--- src/rtl/ex_muldiv_if.sv ---
// Execute-stage multiply/divide handshake: request from the pipeline, registered
// result presented back to the memory-access stage.
interface ex_muldiv_if #(
  parameter int XLEN = 64
);
  logic            EN;
  logic            KILL;
  logic [2:0]      op;
  logic [XLEN-1:0] rs1;
  logic [XLEN-1:0] rs2;
  logic [4:0]      rd_i;
  logic            write_back;
  logic [XLEN-1:0] res;
  logic [4:0]      rd_o;
  logic            write_back_o;
  logic            stall;
  logic            done;

  modport master (
    output EN, KILL, op, rs1, rs2, rd_i, write_back,
    input  res, rd_o, write_back_o, stall, done
  );

  modport slave (
    input  EN, KILL, op, rs1, rs2, rd_i, write_back,
    output res, rd_o, write_back_o, stall, done
  );
endinterface

--- src/rtl/ex_muldiv.sv ---
// Iterative RV64M multiply/divide: one operation at a time, one bit per cycle,
// with single-cycle fast paths for divide-by-zero and signed overflow.
module ex_muldiv #(
  parameter int XLEN  = 64,
  parameter int CNT_W = 7
) (
  input  logic        CLK,
  input  logic        RST_N,
  ex_muldiv_if.slave  bus
);

  typedef enum logic [1:0] {S_IDLE, S_BUSY, S_DONE} state_e;

  typedef enum logic [2:0] {
    OP_MUL    = 3'd0,
    OP_MULH   = 3'd1,
    OP_MULHSU = 3'd2,
    OP_MULHU  = 3'd3,
    OP_DIV    = 3'd4,
    OP_DIVU   = 3'd5,
    OP_REM    = 3'd6,
    OP_REMU   = 3'd7
  } op_e;

  localparam logic [XLEN-1:0] MIN_NEG = {1'b1, {(XLEN-1){1'b0}}};
  localparam logic [XLEN-1:0] ALL_ONE = {XLEN{1'b1}};

  state_e            state_q, state_d;
  logic [CNT_W-1:0]  cnt_q, cnt_d;
  op_e               op_q, op_d;
  logic [4:0]        rd_q, rd_d;
  logic              wb_q, wb_d;
  logic              neg_q, neg_d;
  logic [XLEN-1:0]   acc_hi_q, acc_hi_d;
  logic [XLEN-1:0]   acc_lo_q, acc_lo_d;
  logic [XLEN-1:0]   opb_q, opb_d;
  logic [XLEN-1:0]   res_q, res_d;
  logic [4:0]        rd_o_q, rd_o_d;
  logic              wb_o_q, wb_o_d;
  logic              done_q, done_d;

  // Request decode
  op_e             op_in;
  logic            in_is_div;
  logic            a_signed, b_signed;
  logic            a_neg, b_neg;
  logic [XLEN-1:0] a_mag, b_mag;
  logic            in_res_neg;
  logic            div_zero, div_ovf;
  logic [XLEN-1:0] fast_res;

  always_comb begin
    op_in      = op_e'(bus.op);
    in_is_div  = bus.op[2];
    a_signed   = op_in inside {OP_MUL, OP_MULH, OP_MULHSU, OP_DIV, OP_REM};
    b_signed   = op_in inside {OP_MUL, OP_MULH, OP_DIV, OP_REM};
    a_neg      = a_signed & bus.rs1[XLEN-1];
    b_neg      = b_signed & bus.rs2[XLEN-1];
    a_mag      = a_neg ? -bus.rs1 : bus.rs1;
    b_mag      = b_neg ? -bus.rs2 : bus.rs2;
    // The remainder follows the dividend; everything else follows the operand signs.
    in_res_neg = (op_in == OP_REM) ? a_neg : (a_neg ^ b_neg);
    div_zero   = in_is_div && (bus.rs2 == '0);
    div_ovf    = (op_in inside {OP_DIV, OP_REM}) &&
                 (bus.rs1 == MIN_NEG) && (bus.rs2 == ALL_ONE);
    fast_res   = '0;
    if (div_zero) begin
      fast_res = (op_in inside {OP_DIV, OP_DIVU}) ? ALL_ONE : bus.rs1;
    end else if (div_ovf) begin
      fast_res = (op_in == OP_DIV) ? MIN_NEG : '0;
    end
  end

  // One iteration of each datapath; only the one matching op_q is committed.
  logic [XLEN:0]     mul_sum;
  logic [XLEN-1:0]   mul_hi_n, mul_lo_n;
  logic [XLEN:0]     div_shift, div_diff;
  logic              div_ge;
  logic [XLEN-1:0]   div_hi_n, div_lo_n;
  logic [2*XLEN-1:0] prod_s;
  logic [XLEN-1:0]   quo_s, rem_s;
  logic [XLEN-1:0]   final_res;

  always_comb begin
    mul_sum   = {1'b0, acc_hi_q} + (acc_lo_q[0] ? {1'b0, opb_q} : '0);
    mul_hi_n  = mul_sum[XLEN:1];
    mul_lo_n  = {mul_sum[0], acc_lo_q[XLEN-1:1]};

    // Restoring step: partial remainder is always below the divisor, so the
    // shifted value fits XLEN+1 bits and the top bit of the difference is the borrow.
    div_shift = {acc_hi_q, acc_lo_q[XLEN-1]};
    div_diff  = div_shift - {1'b0, opb_q};
    div_ge    = ~div_diff[XLEN];
    div_hi_n  = div_ge ? div_diff[XLEN-1:0] : div_shift[XLEN-1:0];
    div_lo_n  = {acc_lo_q[XLEN-2:0], div_ge};

    prod_s    = neg_q ? -{mul_hi_n, mul_lo_n} : {mul_hi_n, mul_lo_n};
    quo_s     = neg_q ? -div_lo_n : div_lo_n;
    rem_s     = neg_q ? -div_hi_n : div_hi_n;

    unique case (op_q)
      OP_MUL:                        final_res = prod_s[XLEN-1:0];
      OP_MULH, OP_MULHSU, OP_MULHU:  final_res = prod_s[2*XLEN-1:XLEN];
      OP_DIV, OP_DIVU:               final_res = quo_s;
      default:                       final_res = rem_s;
    endcase
  end

  always_comb begin
    // NOTE: every next-state signal takes its hold value first so no path leaves
    // one unassigned, which would otherwise infer a latch.
    state_d  = state_q;
    cnt_d    = cnt_q;
    op_d     = op_q;
    rd_d     = rd_q;
    wb_d     = wb_q;
    neg_d    = neg_q;
    acc_hi_d = acc_hi_q;
    acc_lo_d = acc_lo_q;
    opb_d    = opb_q;
    res_d    = res_q;
    rd_o_d   = rd_o_q;
    wb_o_d   = 1'b0;
    done_d   = 1'b0;

    unique case (state_q)
      S_IDLE: begin
        if (bus.EN && !bus.KILL) begin
          op_d = op_in;
          rd_d = bus.rd_i;
          wb_d = bus.write_back;
          if (div_zero || div_ovf) begin
            res_d   = fast_res;
            rd_o_d  = bus.rd_i;
            wb_o_d  = bus.write_back;
            done_d  = 1'b1;
            state_d = S_DONE;
          end else begin
            neg_d    = in_res_neg;
            acc_hi_d = '0;
            // Divide: dividend shifts out of the low half as quotient bits shift in.
            // Multiply: multiplier shifts out of the low half as product bits shift in.
            acc_lo_d = in_is_div ? a_mag : b_mag;
            opb_d    = in_is_div ? b_mag : a_mag;
            cnt_d    = CNT_W'(XLEN);
            state_d  = S_BUSY;
          end
        end
      end

      S_BUSY: begin
        if (bus.KILL) begin
          cnt_d   = '0;
          state_d = S_IDLE;
        end else begin
          acc_hi_d = op_q[2] ? div_hi_n : mul_hi_n;
          acc_lo_d = op_q[2] ? div_lo_n : mul_lo_n;
          cnt_d    = cnt_q - CNT_W'(1);
          if (cnt_q == CNT_W'(1)) begin
            res_d   = final_res;
            rd_o_d  = rd_q;
            wb_o_d  = wb_q;
            done_d  = 1'b1;
            state_d = S_DONE;
          end
        end
      end

      default: begin
        state_d = S_IDLE;
      end
    endcase
  end

  // NOTE: state registers use non-blocking assignment so every flop samples the
  // pre-edge value of every other flop.
  always_ff @(posedge CLK or negedge RST_N) begin
    if (!RST_N) begin
      state_q  <= S_IDLE;
      cnt_q    <= '0;
      op_q     <= OP_MUL;
      rd_q     <= '0;
      wb_q     <= 1'b0;
      neg_q    <= 1'b0;
      acc_hi_q <= '0;
      acc_lo_q <= '0;
      opb_q    <= '0;
      res_q    <= '0;
      rd_o_q   <= '0;
      wb_o_q   <= 1'b0;
      done_q   <= 1'b0;
    end else begin
      state_q  <= state_d;
      cnt_q    <= cnt_d;
      op_q     <= op_d;
      rd_q     <= rd_d;
      wb_q     <= wb_d;
      neg_q    <= neg_d;
      acc_hi_q <= acc_hi_d;
      acc_lo_q <= acc_lo_d;
      opb_q    <= opb_d;
      res_q    <= res_d;
      rd_o_q   <= rd_o_d;
      wb_o_q   <= wb_o_d;
      done_q   <= done_d;
    end
  end

  // A flush arriving in the DONE cycle cancels the write-back but not the pulse.
  assign bus.res          = res_q;
  assign bus.rd_o         = rd_o_q;
  assign bus.write_back_o = wb_o_q & ~bus.KILL;
  assign bus.stall        = (state_q == S_BUSY);
  assign bus.done         = done_q;

endmodule

--- src/flat_wrapper.sv ---
// flat-port wrapper written by rule: the top's interface ports become plain ports
module ex_muldiv_flat 
#(
  parameter int XLEN  = 64,
  parameter int CNT_W = 7
)
  (CLK, RST_N, bus_EN, bus_KILL, bus_op, bus_rs1, bus_rs2, bus_rd_i, bus_write_back, bus_res, bus_rd_o, bus_write_back_o, bus_stall, bus_done);
  ex_muldiv_if #(.XLEN(XLEN)) bus_i ();
  input  logic CLK;
  input  logic RST_N;
  input wire logic [$bits(bus_i.EN)-1:0] bus_EN;
  input wire logic [$bits(bus_i.KILL)-1:0] bus_KILL;
  input wire logic [$bits(bus_i.op)-1:0] bus_op;
  input wire logic [$bits(bus_i.rs1)-1:0] bus_rs1;
  input wire logic [$bits(bus_i.rs2)-1:0] bus_rs2;
  input wire logic [$bits(bus_i.rd_i)-1:0] bus_rd_i;
  input wire logic [$bits(bus_i.write_back)-1:0] bus_write_back;
  output wire logic [$bits(bus_i.res)-1:0] bus_res;
  output wire logic [$bits(bus_i.rd_o)-1:0] bus_rd_o;
  output wire logic [$bits(bus_i.write_back_o)-1:0] bus_write_back_o;
  output wire logic [$bits(bus_i.stall)-1:0] bus_stall;
  output wire logic [$bits(bus_i.done)-1:0] bus_done;
  assign bus_i.EN = bus_EN;
  assign bus_i.KILL = bus_KILL;
  assign bus_i.op = bus_op;
  assign bus_i.rs1 = bus_rs1;
  assign bus_i.rs2 = bus_rs2;
  assign bus_i.rd_i = bus_rd_i;
  assign bus_i.write_back = bus_write_back;
  assign bus_res = bus_i.res;
  assign bus_rd_o = bus_i.rd_o;
  assign bus_write_back_o = bus_i.write_back_o;
  assign bus_stall = bus_i.stall;
  assign bus_done = bus_i.done;
  ex_muldiv #(.XLEN(XLEN), .CNT_W(CNT_W)) u_core (.CLK(CLK), .RST_N(RST_N), .bus(bus_i));
endmodule
--- config.mk ---
export PLATFORM = asap7
export DESIGN_NAME = ex_muldiv_flat
export DESIGN_NICKNAME = d
export VERILOG_FILES = /design/src/rtl/ex_muldiv_if.sv /design/src/rtl/ex_muldiv.sv /design/src/flat_wrapper.sv
export SDC_FILE = /design/constraint.sdc
export NUM_CORES = 2
export LEC_CHECK = 0
export BUFFER_PORTS_ARGS = -buffer_cell BUFx4_ASAP7_75t_R
export CAP_MARGIN = 30
export CORE_MARGIN = 1
export CORE_UTILIZATION = 48
export CORNER = TC
export CTS_CLUSTER_SIZE = 10
export DETAILED_ROUTE_END_ITERATION = 8
export PLACE_DENSITY = 0.67
export SYNTH_ARGS = -nofsm -noshare
export SYNTH_HDL_FRONTEND = slang
export SYNTH_SLANG_ARGS = --single-unit
--- constraint.sdc ---
# times in ps, capacitances in fF
create_clock -name CLK -period 1000 [get_ports CLK]
set_input_delay 100 -clock CLK [delete_from_list [all_inputs] [get_ports CLK]]
set_output_delay 100 -clock CLK [all_outputs]
set_load 2 [all_outputs]
Word-level counts from Yosys, hierarchy flattened
Cells that the tools add are included.

Word-level logic and storage cells: 125. Output and inout bits: 72. Input bits: 141. Flip-flop bits (word level): 282.

Add/subtract/negate cells: 8. Muxes and demuxes: 54. Eq/ne operators: 20. Reduce and logical (&&, ||, !) cells: 23. Bitwise operators: 7.

Operator list (number): 64-bit two-way mux (24); 64-bit case mux with 2 select lines (3); 64-bit negation (4); 64-bit case mux with 3 select lines (1); 64-bit == test, second input constant (2); 128-bit two-way mux (1); 128-bit negation (1); 64-bit by 65-bit adder with 65-bit output (1); 65-bit by 64-bit subtractor with 65-bit output (1); 64-bit zero test (1); 7-bit two-way mux (3); 5-bit two-way mux (4); 3-bit == test, second input constant (5); 7-bit case mux with 2 select lines (1); 5-bit case mux with 2 select lines (1); 3-bit by 2-bit == test with 1-bit output, second input constant (3); 1-bit two-way mux (9); 2-bit two-way mux (4); 7-bit by 1-bit == test with 1-bit output, second input constant (1); 7-bit by 1-bit subtractor with 7-bit output, second input constant (1); 3-bit by 1-bit == test with 1-bit output, second input constant (2); 3-bit zero test (2); 2-bit by 1-bit inequality test with 1-bit output, second input constant (3); 3-bit AND reduction (2); 20 further kinds (32).

Logic depth before layout (Yosys ltp)
Depth in word-level cells: 9. Gate-level depth with buffers: 23. Depth with buffers taken out: 21.

Worst setup path after synthesis
No wires, ideal clock.

Path type: input port to flip-flop. From: in bus_rs2[0]. To: reg u_core.acc_lo_q[31]. Library setup time: 18.9 ps. Setup slack: 124.6 ps. Arrival: 856.5 ps. Required time: 981.1 ps. Stages: 22. Path buffers: 4. Cell sequence: BUFx3 OR4x1 OR5x1 OR5x1 OR3x1 OR5x1 OR3x1 OR2x2 OR4x1 OR3x1 OR4x1 OR4x1 OR3x1 AND4x1 OA21x2 BUFx3 INVx2 AO21x2 BUFx6f BUFx4f OR3x1 OA21x2.

Longest elaborated chain between the ends: 6. Elaborated cells between the ends (all ways): 13. Those cells by class: add/sub (1); eq/ne (2); mux (5); reduce/logical (5).

Ends and longest elaborated chain: start, declared (line flat_wrapper.sv:15) `input wire logic [$bits(bus_i.rs2)-1:0] bus_rs2;`; 64-bit negation (line ex_muldiv.sv:60) `b_mag = b_neg ? -bus.rs2 : bus.rs2;`; 64-bit two-way mux (line ex_muldiv.sv:60); 64-bit two-way mux (line ex_muldiv.sv:143) `acc_lo_d = in_is_div ? a_mag : b_mag;`; 64-bit two-way mux (line ex_muldiv.sv:132) `if (div_zero || div_ovf) begin`; 64-bit two-way mux (line ex_muldiv.sv:128) `if (bus.EN && !bus.KILL) begin`; 64-bit case mux with 2 select lines (line ex_muldiv.sv:126) `unique case (state_q)`; end signal, assigned (line ex_muldiv.sv:200) `acc_lo_q <= acc_lo_d;`; end, declared (line ex_muldiv.sv:35) `logic [XLEN-1:0] acc_lo_q, acc_lo_d;`.

Several ways; a longest one is shown, not always the timed one. The select of a mux whose other input is x is not followed. A chain may end at the register's enable or synchronous reset.

Worst setup path in the final report
From: reg u_core.acc_lo_q[0]. To: reg u_core.res_q[63] (netlist: u_core.bus.res[63]).

Longest elaborated chain between the ends: 8. Elaborated cells between the ends (all ways): 10. Those cells by class: add/sub (3); mux (7).

Ends and longest elaborated chain: 64-bit two-way mux (line ex_muldiv.sv:85) `mul_sum = {1'b0, acc_hi_q} + (acc_lo_q[0] ? {1'b0, opb_q} : '0);`; 64-bit by 65-bit adder with 65-bit output (line ex_muldiv.sv:85); 128-bit negation (line ex_muldiv.sv:97) `prod_s = neg_q ? -{mul_hi_n, mul_lo_n} : {mul_hi_n, mul_lo_n};`; 128-bit two-way mux (line ex_muldiv.sv:97); 64-bit case mux with 3 select lines (*) (line ex_muldiv.sv:101) `unique case (op_q)`; 64-bit two-way mux (*) (line ex_muldiv.sv:159) `if (cnt_q == CNT_W'(1)) begin`; 64-bit two-way mux (*) (line ex_muldiv.sv:152) `if (bus.KILL) begin`; 64-bit case mux with 2 select lines (*) (line ex_muldiv.sv:126); end signal, assigned (line ex_muldiv.sv:202) `res_q <= res_d;`; end, declared (line ex_muldiv.sv:37) `logic [XLEN-1:0] res_q, res_d;`.

Mark *: on every way between the ends. The rest lies on a longest branch, timed or not. The select of a mux whose other input is x is not followed.

==> impl_metrics.tcl <==
set metrics [dict create \
    status "complete, but fails checks" \
    violations "slew limit" \
    grt_pass1_wl_mm 31.0 \
    fillers 7281 \
    max_stage_delay_ps 68 \
    slowest_stage "DFFASRHQNx1" \
    hold_ws_ps 9.22 \
    worstRegToRegCells 19 \
    die_area_sq_um 1470 \
    setup_viol 0 \
    top_layer_used "M7" \
    rows 134 \
    maxSlewViolCount 30 \
    h-tree-depth 2 \
    cts.path.max_buffers 3 \
    async_flop_share_pct 100 \
    syn_to_final_growth_pct 5.21 \
    ant_nets 0 \
    setup_slack_ps 72.2 \
    synth_seq_area_share_pct 16.8 \
    pwr-share-comb_pct 81.0 \
    max_freq_mhz 1080 \
    grt.overflow.total 0 \
    ir_drop_uv 3340 \
    cts_resized 0 \
    hold_violations 0 \
    avgSynthCellArea_sq_um 0.118 \
    skew_ps 9.34 \
    worstPathCellList "BUFx10 > NOR2x1 > XNOR2x2 > AO32x1 > AND4x1 > AND5x1 > OA31x2 > OA21x2 > AOI21x1 > XNOR2x2 > AND2x2 > AND3x1 > AND5x1 > AND4x1 > AND5x1 > AOI211x1 > OA211x2 > AO21x1 > AOI22x1" \
    critPathRequiredTime_ps 1063 \
    cts_made_buffers 34 \
    die_h_um 38.4 \
    root_buffer "BUFx8" \
    core_sq_um 1310 \
    p_switching_mw 3.15 \
    clock-sinks 282 \
    avgViaCountPerCell 9.59 \
    cts_tree "done" \
    fin_crit_ps 928 \
    routed-wl-m4_mm 3.88 \
    synth_area_leader_cell "DFFASRHQNx1" \
    postCtsSetupRepairBufs 0 \
    clk_pin_slew_ps 11 \
    netlist.area_leader.share_pct 16.8 \
    crit_top_cell "AND5x1" \
    yosysMostFrequentCell "AO21x1" \
    crit_path_end_kind "flop" \
    arrival_ps 990 \
    grt_pass1_vias 46654 \
    place_hpwl_mm 18.1 \
    port_buffers 212 \
    r2r_slack_ps 72 \
    worst_skew_pair.late_latency_ps 94 \
    start_util_pct 48.3 \
    dp_slack_ps 39.4 \
    gp_congestion 0.657 \
    maxCapViolCount 0 \
    critPathMaxFanout 90 \
    post-route-util_pct 50.9 \
    final_layout_size_suffix_gt1_share_pct 41.2 \
    setup-tns-final_ps 0 \
    intPower_mw 3.30 \
    relSlewSlack_pct -9.32 \
    drt_wl_total_mm 22.5 \
    hold_class "input port to async pin" \
    leakage_nw 543 \
    grt_use_total_pct 17.4 \
    vias 56886 \
    final_cell_area_sq_um 668 \
    wl_per_cell_um 3.79 \
    r2r-start "u_core.acc_lo_q[0]" \
    ios 213 \
    ys_seq_elements 282 \
    n_antenna_cell 0 \
    drtPass1Iterations 5 \
    path_class "flop to flop" \
    clock_power_share_pct 5.8 \
    synthTopCellsByArea "DFFASRHQNx1, XNOR2x2, AO21x1, AND2x2, NAND2x1" \
    synth_ff_type "DFFASRHQNx1" \
    drcViolationCount 0 \
    holdBufCountCts 0 \
    fin_crit_sh_pct 92.8 \
    die_w_um 38.4 \
    m3_wirelength_mm 10.4 \
    synth_commonest_cells "AO21x1, XNOR2x2, AND2x2" \
    rsz0062_at_grt "no" \
    netlist_area_sq_um 635 \
    regToRegEndpoint "u_core.bus.res[63]" \
    ys_types 44 \
    grt_max_degree 122 \
    synth_warnings 1 \
    seq_power_share_pct 13.3 \
    place_area_sq_um 656 \
    m2_length_mm 7.36 \
    dr.first_iter.drc_count 1727 \
    power_density_nw_per_um2 9650 \
    cp-start-kind "flop" \
    sw_frac_of_total_pct 48.8 \
    worst_pin_slew_ps 350 \
    nNetsFinal 5739 \
    syn_inst 5398 \
]
[cells in the final DEF (no fill, tap or decap), types with 11 or more instances in the layout]
master	Yosys	routed
AO211x2	11	11
AOI21x1	87	87
XOR2x2	183	183
TIEHIx1	1	282
BUFx6f	2	18
AND2x2	478	478
NAND3x1	16	16
NAND2x1	404	404
INVx1	315	311
AND4x1	150	150
OR5x1	19	19
OA21x2	307	307
AO31x2	16	16
XNOR2x2	484	484
DFFASRHQNx1	282	282
OA211x2	214	214
AO22x1	38	38
AND3x1	223	223
OR4x1	43	43
AOI22x1	12	12
BUFx16f	0	30
AOI211x1	19	19
OR2x2	143	143
OAI21x1	93	93
AND5x1	65	65
NOR2x1	245	245
AO21x1	606	606
BUFx3	14	62
OR3x1	154	154
AO221x1	118	118
AO32x1	94	94
BUFx4	0	210
MAJx2	77	77
AO222x2	37	37
[through the flow]
stage                     instances  total power [mW]
final                          5933              6.44
after global routing           5933              6.57
after CTS                      5932              6.32
after detailed placement       5895              5.93
after global placement         5895              5.92
after floorplan                5679              5.10
[critical path, delay by kind of cell (launching register included)]
kind,cells,cell delay [ps]
AO/OA/AOI/OAI,8,233
XOR/XNOR,2,87
buffers and inverters,1,38
flip-flops,1,68
AND/OR/NAND/NOR,8,357
[state kept, by name (all words and copies together) (netlist names)]
signal and cells:
u_core.opb_q 64, u_core.op_q 3, u_core.neg_q 1, u_core.wb_o_q 1, u_core.acc_lo_q 64, u_core.wb_q 1
u_core.bus.rd_o 5, u_core.rd_q 5, u_core.bus.res 64, u_core.bus.done 1, u_core.acc_hi_q 64, u_core.cnt_q 7
u_core.state_q 2
[final cells by class]
| type | instances | area, sq um | share of cell area [%] |
|---|---|---|---|
| multi-input combinational | 4386 | 483 | 72.4 |
| sequential | 282 | 107 | 16.0 |
| timing repair buffer | 294 | 30.4 | 4.56 |
| inverter | 316 | 14.0 | 2.09 |
| tie | 282 | 12.3 | 1.85 |
| clock buffer | 35 | 10.5 | 1.57 |
| tap | 336 | 9.80 | 1.47 |
| clock inverter | 2 | 0.467 | 0.0699 |
[routing by layer]
layer  global-route usage, %  vias up
M5                      3.99       10
M3                      33.8     5686
M7                         0        -
M2                      40.5    31403
M6                         0        2
M4                      7.06      504
M1                         -    19281
[power by group through the flow]
stage	logic, mW	registers (mW)	clock network [mW]
global placement	5.08	0.845	0
global route	5.33	0.863	0.381
detailed placement	5.09	0.847	0
CTS	5.11	0.842	0.370
finish	5.22	0.855	0.372
floorplan	4.47	0.624	0
[logic make-up after synthesis]
kind of cell,synth area share [%]
fa+ha+maj,1.66
buf+inv,6.99
xor+xnor,16.9
compound gates,29.7
other cells,0.00689
simple gates,28.0
flops,16.8
[how the worst max path moves through the flow]
| stage | end | slack, ps | cells after the start | from |
|---|---|---|---|---|
| after global routing | u_core.bus.res[47] | 84 | 20 | u_core.opb_q[0] |
| after detailed placement | u_core.acc_lo_q[28] | 39 | 20 | bus_rs2[0] |
| after CTS | u_core.bus.res[55] | 111 | 21 | u_core.opb_q[0] |
| after floorplan | u_core.acc_lo_q[31] | 125 | 22 | bus_rs2[0] |
| final | u_core.bus.res[63] | 72 | 19 | u_core.acc_lo_q[0] |
| after global placement | u_core.acc_lo_q[24] | 47 | 20 | bus_rs2[0] |
Power figures use the tool's default switching activity.
